## src/rtl/acc_cpu_core.sv

```systemverilog
// Multi-cycle accumulator CPU: IDLE/FETCH/DECODE/EXEC over one ready-handshaked memory port.
// Optional build macro ACC_CPU_JZ_EN turns op=11 from JMP into JZ (jump only when zero=1).
module acc_cpu_core #(
    parameter int                DATA_W   = 8,
    parameter logic [DATA_W-3:0] RESET_PC = '0
) (
    input  logic              clk,
    input  logic              rst_n,
    output logic [DATA_W-3:0] mem_addr,
    output logic              mem_rd,
    output logic              mem_wr,
    output logic [DATA_W-1:0] mem_wdata,
    input  logic [DATA_W-1:0] mem_rdata,
    input  logic              mem_ready,
    output logic [DATA_W-3:0] pc,
    output logic [DATA_W-1:0] ac,
    output logic [DATA_W-1:0] ir,
    output logic              zero,
    output logic              carry,
    output logic              instr_done,
    output logic [1:0]        state
);
    localparam int ADDR_W = DATA_W - 2;

    localparam logic [1:0] OP_LDA = 2'b00;
    localparam logic [1:0] OP_STA = 2'b01;
    localparam logic [1:0] OP_ADD = 2'b10;
    localparam logic [1:0] OP_JMP = 2'b11;

    typedef enum logic [1:0] {
        IDLE   = 2'd0,
        FETCH  = 2'd1,
        DECODE = 2'd2,
        EXEC   = 2'd3
    } state_t;

    state_t              state_q, state_d;
    logic [1:0]          op;
    logic [ADDR_W-1:0]   adr;
    logic [DATA_W:0]     sum;
    logic                retire;

    assign op        = ir[DATA_W-1:DATA_W-2];
    assign adr       = ir[ADDR_W-1:0];
    assign sum       = {1'b0, ac} + {1'b0, mem_rdata};
    assign mem_wdata = ac;
    assign state     = state_q;

    always_ff @(posedge clk or negedge rst_n) begin
        if (!rst_n) state_q <= IDLE;
        else        state_q <= state_d;
    end

    // Requests are pure decodes of state/ir, so they stay stable until the ready edge.
    always_comb begin
        state_d  = state_q;
        mem_rd   = 1'b0;
        mem_wr   = 1'b0;
        mem_addr = '0;
        retire   = 1'b0;
        case (state_q)
            IDLE: state_d = FETCH;
            FETCH: begin
                mem_rd   = 1'b1;
                mem_addr = pc;
                if (mem_ready) state_d = DECODE;
            end
            DECODE: begin
                if (op == OP_JMP) begin
                    retire  = 1'b1;
                    state_d = FETCH;
                end else begin
                    state_d = EXEC;
                end
            end
            EXEC: begin
                mem_addr = adr;
                mem_rd   = (op != OP_STA);
                mem_wr   = (op == OP_STA);
                if (mem_ready) begin
                    retire  = 1'b1;
                    state_d = FETCH;
                end
            end
            default: state_d = IDLE;
        endcase
    end

    always_ff @(posedge clk or negedge rst_n) begin
        if (!rst_n) begin
            pc         <= RESET_PC;
            ac         <= '0;
            ir         <= '0;
            zero       <= 1'b0;
            carry      <= 1'b0;
            instr_done <= 1'b0;
        end else begin
            instr_done <= retire;
            case (state_q)
                FETCH: begin
                    if (mem_ready) begin
                        ir <= mem_rdata;
                        pc <= pc + ADDR_W'(1);
                    end
                end
                DECODE: begin
`ifdef ACC_CPU_JZ_EN
                    if (op == OP_JMP && zero) pc <= adr;
`else
                    if (op == OP_JMP) pc <= adr;
`endif
                end
                EXEC: begin
                    if (mem_ready) begin
                        case (op)
                            OP_LDA: begin
                                ac   <= mem_rdata;
                                zero <= (mem_rdata == '0);
                            end
                            OP_ADD: begin
                                {carry, ac} <= sum;
                                zero        <= (sum[DATA_W-1:0] == '0);
                            end
                            default: ;
                        endcase
                    end
                end
                default: ;
            endcase
        end
    end
endmodule

```

## config.mk

```make
export PLATFORM = asap7
export DESIGN_NAME = acc_cpu_core
export DESIGN_NICKNAME = d
export VERILOG_FILES = /design/src/rtl/acc_cpu_core.sv
export SDC_FILE = /design/constraint.sdc
export NUM_CORES = 1
export LEC_CHECK = 0
export BUFFER_PORTS_ARGS = -buffer_cell BUFx2_ASAP7_75t_R
export CORE_MARGIN = 2
export CORE_UTILIZATION = 57
export CORNER = TC
export CTS_BUF_LIST = BUFx2_ASAP7_75t_R
export CTS_CLUSTER_SIZE = 40
export DETAILED_ROUTE_END_ITERATION = 12
export GPL_TIMING_DRIVEN = 1
export HOLD_SLACK_MARGIN = 10.0
export PLACE_DENSITY_LB_ADDON = 0.2
export SLEW_MARGIN = 0
export SYNTH_ARGS = -nofsm -noshare
export SYNTH_HDL_FRONTEND = slang
export SYNTH_SLANG_ARGS = --single-unit
```

## constraint.sdc

```tcl
# times in ps, capacitances in fF
create_clock -name clk -period 460 [get_ports clk]
set_input_delay 46 -clock clk [delete_from_list [all_inputs] [get_ports clk]]
set_output_delay 46 -clock clk [all_outputs]
set_load 1 [all_outputs]
```

==> results of run 1 <==
-- worst paths after layout --
| path | startpoint | endpoint | slack [ps] | depth (start not counted) |
|---|---|---|---|---|
| worst max register to register | ac[0]$_DFFE_PN0P_ | ac[6]$_DFFE_PN0P_ | 79 | 10 |
| min in group asynchronous | rst_n | pc[5]$_DFFE_PN0P_ | 15 | 2 |
| worst max-delay path | ac[0]$_DFFE_PN0P_ | ac[6]$_DFFE_PN0P_ | 79 | 10 |
| worst min register to register | ac[7]$_DFFE_PN0P_ | ac[7]$_DFFE_PN0P_ | 62 | 1 |
| worst min-delay path | mem_rdata[0] | ac[0]$_DFFE_PN0P_ | 13 | 2 |
| max in group asynchronous | rst_n | ac[4]$_DFFE_PN0P_ | 412 | 2 |
-- sequential cells by signal, summed over array words and instances (netlist names) --
name,flops
ac,8
carry,1
instr_done,1
ir,8
pc,6
state,2
zero,1
-- kinds of logic after synthesis --
group	share of synthesized area
AO/OA/AOI/OAI	0.2600
XOR/XNOR	0.06155
adder cells (fa/ha/maj)	0.02297
buffers and inverters	0.1245
flip-flops	0.3225
other	0.001378
AND/OR/NAND/NOR	0.2072
-- cell usage in the layout, fill, tap and decap left out, types with 6 or more instances in the layout --
master	instances
OA21x2	7
INVx1	31
AO22x1	6
OR2x2	6
NAND2x1	15
BUFx2	57
OA211x2	10
TIEHIx1	27
AOI21x1	7
AND2x2	19
NOR2x1	6
XNOR2x2	9
OR3x1	10
AO21x1	23
DFFASRHQNx1	27
-- repair_timing --
| action | CTS | global route |
|---|---|---|
| gates resized for setup | 0 | 0 |
| hold endpoints to repair | 27 | 0 |
| hold buffers | 1 | 0 |
-- metrics by stage --
stage	hold slack, ps	util	setup slack, ps
after floorplan	24.84	-	99.12
after global routing	12.63	0.6810	62.76
after global placement	64.09	0.6740	93.07
final	13.48	0.6810	79.16
after CTS	13.93	0.6810	78.77
after detailed placement	64.30	0.6740	86.34
-- layout make-up --
| cell class | instances | area, um2 |
|---|---|---|
| clock buffers | 3 | 0.2187 |
| clock inverters | 1 | 0.08748 |
| fillers | 311 | 17.20 |
| inverters | 39 | 1.983 |
| multi-input cells | 159 | 17.51 |
| flip-flops and latches | 27 | 10.24 |
| well taps | 54 | 1.575 |
| tie cells | 27 | 1.181 |
| repair buffers | 54 | 3.937 |
-- power breakdown --
part	switching (mW)	leakage (nW)	total (mW)	internal [mW]
registers	0.0476	4.65	0.159	0.112
logic	0.156	20.2	0.331	0.175
clock network	0.0235	0.307	0.0314	0.00795
total	0.227	25.2	0.521	0.295
-- metal layers --
metal	track usage	wire length, um	vias to the layer above
M7	0	0	-
M6	0	0	0
M5	0.01687	25	0
M4	0.01582	56	40
M3	0.1315	350	150
M2	0.1414	251	1344
M1	-	-	926
-- worst register-to-register path, stage delays in order (launching register included) --
cell	delay, ps
DFFASRHQNx1	79
INVx1	22
AND2x2	27
FAx1	42
INVx1	33
MAJx2	40
AO221x1	29
AND2x2	25
XNOR2x1	22
AO221x1	32
OAI21x1	9
==> results.ini, run 1 <==
[clock_network]
clockBufferDepth=2
cts_buffers=3
clkSinkCount=27
root_buffer=BUFx2
cts_tree=done
cts_max_level=1
postCtsSetupRepairBufs=0
clkLatencyLatePin_ps=55
clk_pin_slew_worst_paths_ps=52

[sta]
finalSetupViolations=0
fin_tns_setup_ps=0
finalCritPeriodShare=0.8279
slew_headroom=0.5360
hold_viol=0
fin_skew_ps=5.997
worstMarginPinSlew_ps=148.5
rsz0062_at_grt=false
report.final.slew_viol_count=0
post-route-min-period_ps=380.8
max_freq_mhz=2626

[detailed_routing]
vias=2460
drtIter0Drc=76
drt-total-wl_um=683
antenna_left=0
firstDrtPassIters=3
vias_per_cell=6.758
avgRoutedWirePerCell_um=1.876
drc=0

[outcome]
status=complete, no violations

[layout]
layout-drive-gt1-share=0.4226
n_antenna_cell=0
instances_no_fill=364
area_growth_pct=15.71
postLayoutCellArea_um2=36.73
nNetsFinal=323

[placed_design]
dpl_cell_area_um2=36.35
hpwl_um=532.5
gp_congestion=0.5600
placed_cells=359
io_buffers=53

[hold_path]
hold_class=input pin to register

[critical_path]
cp_slowest_cell=DFFASRHQNx1
worstPathArrival_ps=416
crit_chain=INVx1 > AND2x2 > FAx1 > INVx1 > MAJx2 > AO221x1 > AND2x2 > XNOR2x1 > AO221x1 > OAI21x1
cpLargestDelayFamily=adder cells
worst-path-buf-inv=2
start_kind=register
criticalPathCategory=register to register
worstPathRequired_ps=495
crit_fanout=4
end_kind=register
slowest_delay_ps=79

[logic_synthesis]
synth_top_area_cell=DFFASRHQNx1
synth.area.top_cells=DFFASRHQNx1, AO21x1, AND2x2, XNOR2x2, INVx1
yosys_register_bits=27
synthDistinctLibCells=40
synthArstFlopShare=1.000
synth_seq_area_share=0.3225
syn_area_per_cell_um2=0.1301
synth.yosys.warnings=1
syn-cell-area_um2=31.74
synth.most_common_cell=INVx1
synthTopCellsByCount=INVx1, DFFASRHQNx1, AO21x1
netlist.area_leader.share=0.3225
syn_inst=244
ys.flop_type=DFFASRHQNx1

[die]
die_area_um2=131.4
start_util=0.5885
pin_count=54
num_rows=27
die_w_um=11.46
die_height_um=11.46
core_um2=53.93

[grt]
grt_first_pass_wirelength_mm=1.121
grt_usage=0.06334
overflow=0
grt_max_degree=28
grt_pass1_vias=2236

[power]
p_leak_nw=25.17
ir_drop_uv=2638
power_density_nw_per_um2=14200
fin_total_pwr_mw=0.5214

[flow_run]
maxCapViolations=0

(Power assumes the default switching activity.)
==> run 2, diff against run 1 <==
--- a/config.mk
+++ b/config.mk
@@ -5,6 +5,7 @@
 export SDC_FILE = /design/constraint.sdc
 export NUM_CORES = 1
 export LEC_CHECK = 0
+export ABC_AREA = 1
 export BUFFER_PORTS_ARGS = -buffer_cell BUFx2_ASAP7_75t_R
 export CORE_MARGIN = 2
 export CORE_UTILIZATION = 57
==> constraint.sdc (replaced) <==
# times in ps, capacitances in fF
create_clock -name clk -period 360 [get_ports clk]
set_input_delay 36 -clock clk [delete_from_list [all_inputs] [get_ports clk]]
set_output_delay 36 -clock clk [all_outputs]
set_load 1 [all_outputs]
==> run 2 against run 1 <==
Critical path type is now register to output port; register-to-register slack got worse by 31 ps; die area fell by 2.4%; largest cell class unchanged; final cell count rose by 0.55%; final area fell by 0.71%; wire length fell by 1.8%; core utilization rose by 3.7 points; worst hold slack got worse by 0.47 ps; critical path depth fell by 7; clock skew fell by 0.89 ps; first-iteration DRC count fell by 64%.
==> results.ini, run 2 <==
[sta]
finalSetupViolations=0  ; unchanged
rsz0062_at_grt=false  ; unchanged
report.final.slew_viol_count=0  ; unchanged
fin_tns_setup_ps=0  ; unchanged
slew_headroom=0.6922  ; was 0.5360
fin_skew_ps=5.105  ; was 5.997 ps
post-route-min-period_ps=330.6
fin_ws_ps=29.39  ; was 79.16 ps
finalCritPeriodShare=0.9184
hold_slack_ps=13.02  ; was 13.48 ps
worstMarginPinSlew_ps=98.50  ; was 148.5 ps
hold_viol=0  ; unchanged
max_freq_mhz=3025

[logic_synthesis]
netlist.area_leader.share=0.3346  ; was 0.3225
yosys_register_bits=27  ; unchanged
synthTopCellsByCount=INVx1, DFFASRHQNx1, AO21x1  ; unchanged
synthArstFlopShare=1.000  ; unchanged
syn_inst=240  ; was 244
synth.yosys.warnings=1  ; unchanged
synthDistinctLibCells=33  ; was 40
synth.most_common_cell=INVx1  ; unchanged
syn_area_per_cell_um2=0.1275  ; was 0.1301 um2
synth.area.top_cells=DFFASRHQNx1, AO21x1, NOR2x1, INVx1, NAND2x1  ; was DFFASRHQNx1, AO21x1, AND2x2, XNOR2x2, INVx1
synth_top_area_cell=DFFASRHQNx1  ; unchanged
ys.flop_type=DFFASRHQNx1  ; unchanged
synth_seq_area_share=0.3346  ; was 0.3225
syn-cell-area_um2=30.59  ; was 31.74 um2

[placed_design]
gp_congestion=0.5470  ; was 0.5600
post-place-ws_ps=52.04  ; was 86.34 ps
io_buffers=53  ; unchanged
hpwl_um=535.4  ; was 532.5 um
placed_cells=357  ; was 359

[grt]
grt_max_degree=21  ; was 28
overflow=0  ; unchanged
grt_first_pass_wirelength_mm=1.089  ; was 1.121 mm
grt_pass1_vias=2182  ; was 2236
grt_usage=0.06561  ; was 0.06334

[outcome]
status=complete, no violations  ; unchanged

[detailed_routing]
drtIter0Drc=27  ; was 76
drt-total-wl_um=671  ; was 683 um
firstDrtPassIters=2  ; was 3
vias=2347  ; was 2460
vias_per_cell=6.413  ; was 6.758
drc=0  ; unchanged
antenna_left=0  ; unchanged
avgRoutedWirePerCell_um=1.833  ; was 1.876 um

[layout]
top_regs=ac x8, ir x8, pc x6  ; unchanged
fin_util=0.7179  ; was 0.6810
area_growth_pct=19.21  ; was 15.71%
nNetsFinal=327  ; was 323
layout_common_cells=BUFx2, INVx1, DFFASRHQNx1, TIEHIx1, AO21x1  ; unchanged
final_common_cell=BUFx2  ; unchanged
n_antenna_cell=0  ; unchanged
instances_no_fill=366  ; was 364
layout-drive-gt1-share=0.3248  ; was 0.4226

[die]
die_height_um=11.33  ; was 11.46 um
pin_count=54  ; unchanged
die_area_um2=128.3  ; was 131.4 um2
core_um2=50.80  ; was 53.93 um2
num_rows=26  ; was 27
die_w_um=11.33  ; was 11.46 um
start_util=0.6022  ; was 0.5885

[critical_path]
crit_fanout=14  ; was 4
slowest_delay_ps=104  ; was 79 ps
cp_slowest_cell=DFFASRHQNx1  ; unchanged
worstPathArrival_ps=295  ; was 416 ps
end_kind=output port  ; was register
criticalPathCategory=register to output port  ; was register to register
cpLargestDelayFamily=flip-flops  ; was adder cells
crit_chain=NOR2x1 > AO22x1 > BUFx2  ; was INVx1 > AND2x2 > FAx1 > INVx1 > MAJx2 > AO221x1 > AND2x2 > XNOR2x1 > AO221x1 > OAI21x1
worst-path-buf-inv=1  ; was 2
worstPathRequired_ps=324  ; was 495 ps
start_kind=register  ; unchanged

[power]
ir_drop_uv=3486  ; was 2638 uV
power_density_nw_per_um2=19040  ; was 14200 nW/um2
p_leak_nw=23.64  ; was 25.17 nW

[clock_network]
clk_pin_slew_worst_paths_ps=51  ; was 52 ps
postCtsSetupRepairBufs=0  ; unchanged
cts_max_level=1  ; unchanged
root_buffer=BUFx2  ; unchanged
cts_tree=done  ; unchanged
cts_buffers=3  ; unchanged
clkLatencyLatePin_ps=54  ; was 55 ps
clockBufferDepth=2  ; unchanged
clkSinkCount=27  ; unchanged

[flow_run]
maxCapViolations=0  ; unchanged

[hold_path]
hold_class=input pin to register  ; unchanged

==> run 2: cell types whose count changed in the layout (fill, tap and decap cells not counted), sizes merged, moves of 5 or more <==
cell / change
OR2: -6
INV: +6
XOR2: +8
XNOR2: -7
NOR2: +17
OAI21: +5
OA211: -8
BUF: +6
NAND2: +6
AND2: -18
OAI22: +5
AND3: +6
==> run 2: path summary, 6_finish.rpt <==
kind	start	end	slack (ps)	depth (start not counted)
worst max-delay path	state[0]$_DFFE_PN0P_	mem_addr[0]	29	3
worst min-delay path	mem_rdata[0]	ir[0]$_DFFE_PN0P_	13	3
worst max register to register	ac[1]$_DFFE_PN0P_	zero$_DFFE_PN0P_	48	10
worst min register to register	pc[4]$_DFFE_PN0P_	pc[4]$_DFFE_PN0P_	62	1
max in group asynchronous	rst_n	ac[4]$_DFFE_PN0P_	271	4
min in group asynchronous	rst_n	pc[4]$_DFFE_PN0P_	16	3
==> run 2: layout make-up <==
class,instances,area (um2)
Clock buffer,3,0.2187
Clock inverter,1,0.08748
Fill cell,324,14.33
Inverter,45,2.260
Multi-Input combinational cell,151,16.56
Sequential cell,27,10.24
Tap cell,52,1.516
Tie cell,27,1.181
Timing Repair Buffer,60,4.403
==> run 2: through the flow <==
step	power (mW)	cell area [um2]
2_1_floorplan	0.5558	31.73
6_report	0.6944	36.46
3_5_place_dp	0.6614	35.79
5_1_grt	0.7290	36.46
4_1_cts	0.7008	36.46
3_3_place_gp	0.6569	35.79
==> run 2: tightest hold or removal path: stages <==
cell and delay [ps]:
BUFx2 20, AND3x1 17, AO21x1 18
==> run 2: cell families (layout without fill, tap and decap cells) <==
logic type,count (synthesis),count (layout),synth area share
DFF,27,27,0.3346
buffers and inverters,61,109,0.1225
xor gates and xnor gates,13,13,0.06864
AOI/OAI and AO/OA,71,71,0.2598
and+or+nand+nor,66,66,0.2064
adders and majority gates,1,1,0.006673
other,1,27,0.001430
==> run 2: routing by layer <==
layer	vias up	global-route usage	routed length, um
M5	0	0.01869	28
M3	166	0.1255	308
M2	1256	0.1518	249
M7	-	0	0
M4	31	0.02328	84
M1	894	-	-
M6	0	0	0
==> run 2: timing repair <==
action	CTS	global route
resized for setup	0	0
hold buffers	5	0
endpoints found under the hold margin	29	0
==> run 2: report_power, final <==
group | leakage, nW | switching (mW) | internal [mW]
sequential | 4.73 | 0.0458 | 0.150
clock | 0.307 | 0.0296 | 0.0102
combinational | 18.6 | 0.248 | 0.210
total | 23.6 | 0.323 | 0.371
==> run 3, diff against run 2 <==
--- a/config.mk
+++ b/config.mk
@@ -7,8 +7,9 @@
 export LEC_CHECK = 0
 export ABC_AREA = 1
 export BUFFER_PORTS_ARGS = -buffer_cell BUFx2_ASAP7_75t_R
+export CORE_ASPECT_RATIO = 0.8
 export CORE_MARGIN = 2
-export CORE_UTILIZATION = 57
+export CORE_UTILIZATION = 60
 export CORNER = TC
 export CTS_BUF_LIST = BUFx2_ASAP7_75t_R
 export CTS_CLUSTER_SIZE = 40
@@ -16,6 +17,7 @@
 export GPL_TIMING_DRIVEN = 1
 export HOLD_SLACK_MARGIN = 10.0
 export PLACE_DENSITY_LB_ADDON = 0.2
+export REMOVE_ABC_BUFFERS = 1
 export SLEW_MARGIN = 0
 export SYNTH_ARGS = -nofsm -noshare
 export SYNTH_HDL_FRONTEND = slang
==> constraint.sdc (replaced) <==
# times in ps, capacitances in fF
create_clock -name clk -period 390 [get_ports clk]
set_input_delay 39 -clock clk [delete_from_list [all_inputs] [get_ports clk]]
set_output_delay 39 -clock clk [all_outputs]
set_load 1 [all_outputs]
==> run 3 against run 2 <==
Clock power is 10% lower; worst hold slack got worse by 5.7 ps; sequential share of layout area up 0.32 points; critical path type unchanged.
==> results.ini, run 3 (synthesized netlist as in run 2, its figures left out) <==
[critical_path]
end_kind=output port  ; unchanged
criticalPathCategory=register to output port  ; unchanged
r2r.worst_path.cells=10  ; unchanged
worstPathRequired_ps=351  ; was 324 ps
worstPathArrival_ps=298  ; was 295 ps
crit_fanout=14  ; unchanged
start_kind=register  ; unchanged

[layout]
fin_util=0.7365  ; was 0.7179
final_common_cell=BUFx2  ; unchanged
nNetsFinal=324  ; was 327
layout-drive-gt1-share=0.3183  ; was 0.3248
multi_input_area_um2=16.56  ; unchanged
fill_cells=294  ; was 324
regArea_um2=10.24  ; unchanged
layout_common_cells=BUFx2, INVx1, DFFASRHQNx1, TIEHIx1, AO21x1  ; unchanged
n_antenna_cell=0  ; unchanged
top_regs=ac x8, ir x8, pc x6  ; unchanged
postLayoutCellArea_um2=36.06  ; was 36.46 um2
area_growth_pct=17.87  ; was 19.21%

[clock_network]
clkSinkCount=27  ; unchanged
clk_pin_slew_worst_paths_ps=51  ; about the same
cts_buffers=3  ; unchanged
clockBufferDepth=2  ; unchanged
root_buffer=BUFx2  ; unchanged
cts_max_level=1  ; unchanged
cts_tree=done  ; unchanged
clkLatencyLatePin_ps=55  ; was 54 ps
postCtsSetupRepairBufs=0  ; unchanged

[grt]
grt_pass1_vias=2175  ; was 2182
grt_first_pass_wirelength_mm=1.105  ; was 1.089 mm
grt_max_degree=28  ; was 21
grt_usage=0.06645  ; was 0.06561
overflow=0  ; unchanged

[placed_design]
io_buffers=53  ; unchanged
post-place-ws_ps=80.07  ; was 52.04 ps
dpl_cell_area_um2=35.53  ; was 35.79 um2
hpwl_um=539.7  ; was 535.4 um
gp_congestion=0.5432  ; was 0.5470

[power]
ir_drop_uv=6630  ; was 3486 uV
p_leak_nw=23.39  ; was 23.64 nW
power_density_nw_per_um2=17730  ; was 19040 nW/um2

[sta]
fin_tns_setup_ps=0  ; unchanged
slew_headroom=0.6385  ; was 0.6922
finalCritPeriodShare=0.8628
max_freq_mhz=2972
finalSetupViolations=0  ; unchanged
rsz0062_at_grt=false  ; unchanged
fin_skew_ps=7.143  ; was 5.105 ps
worstMarginPinSlew_ps=115.7  ; was 98.50 ps
fin_ws_ps=53.50  ; was 29.39 ps
hold_viol=0  ; unchanged
hold_slack_ps=7.336  ; was 13.02 ps
report.final.slew_viol_count=0  ; unchanged
post-route-min-period_ps=336.5

[detailed_routing]
antenna_left=0  ; unchanged
drtIter0Drc=59  ; was 27
vias=2358  ; was 2347
avgRoutedWirePerCell_um=1.863  ; was 1.833 um
firstDrtPassIters=3  ; was 2
vias_per_cell=6.605  ; was 6.413
drt-total-wl_um=665  ; was 671 um
drc=0  ; unchanged

[die]
die_w_um=11.98  ; was 11.33 um
start_util=0.6248  ; was 0.6022
die_height_um=10.39  ; was 11.33 um
pin_count=54  ; unchanged
core_um2=48.96  ; was 50.80 um2
die_area_um2=124.4  ; was 128.3 um2
num_rows=23  ; was 26

[flow_run]
maxCapViolations=0  ; unchanged

[hold_path]
hold_class=input pin to async pin  ; was input pin to register

[outcome]
status=complete, no violations  ; unchanged

## run 3: changes by cell type in the layout (fill, tap and decap cells not counted)
cell	change
BUFx3	-1
BUFx2	-2
## run 3: path summary, 6_finish.rpt
path | start | end | slack (ps)
min in group clk | mem_rdata[7] | ir[7]$_DFFE_PN0P_ | 16
hold reg to reg | pc[4]$_DFFE_PN0P_ | pc[4]$_DFFE_PN0P_ | 63
setup reg to reg | ac[1]$_DFFE_PN0P_ | zero$_DFFE_PN0P_ | 73
hold / removal | rst_n | pc[4]$_DFFE_PN0P_ | 7
max in group asynchronous | rst_n | pc[0]$_DFFE_PN0P_ | 349
setup / recovery | state[0]$_DFFE_PN0P_ | mem_addr[0] | 54
## run 3: worst max-delay path, stage by stage, from the launching register on
cell and delay [ps]:
DFFASRHQNx1 103, NOR2x1 69, AO22x1 47, BUFx2 21
## run 3: layout make-up
| type | count | area share |
|---|---|---|
| clock buffers | 3 | 0.006066 |
| clock inverters | 1 | 0.002426 |
| inverters | 45 | 0.06268 |
| multi-input cells | 151 | 0.4594 |
| flip-flops and latches | 27 | 0.2839 |
| well taps | 46 | 0.03720 |
| tie cells | 27 | 0.03275 |
| repair buffers | 57 | 0.1156 |
## run 3: metrics by stage
step	power (mW)	std cells
final	0.6391	357
after global routing	0.6689	357
after CTS	0.6426	357
after detailed placement	0.6080	350
after global placement	0.6033	350
after floorplan	0.4894	250
## run 3: where the power goes
| group | internal [mW] | switching, mW | total (mW) |
|---|---|---|---|
| Sequential | 0.139 | 0.0423 | 0.181 |
| Combinational | 0.192 | 0.230 | 0.422 |
| Clock | 0.00934 | 0.0264 | 0.0357 |
## run 3: layer usage
layer	vias up	track usage	routed length, um
M4	33	0.02318	80
M5	0	0.02146	29
M1	888	-	-
M2	1263	0.1538	258
M3	174	0.1247	297
M7	-	0	0
M6	0	0	0
## run 3: what timing repair did
action,4_1_cts,5_1_grt
gates resized for setup,0,0
hold buffers,3,0
hold endpoints to repair,29,0
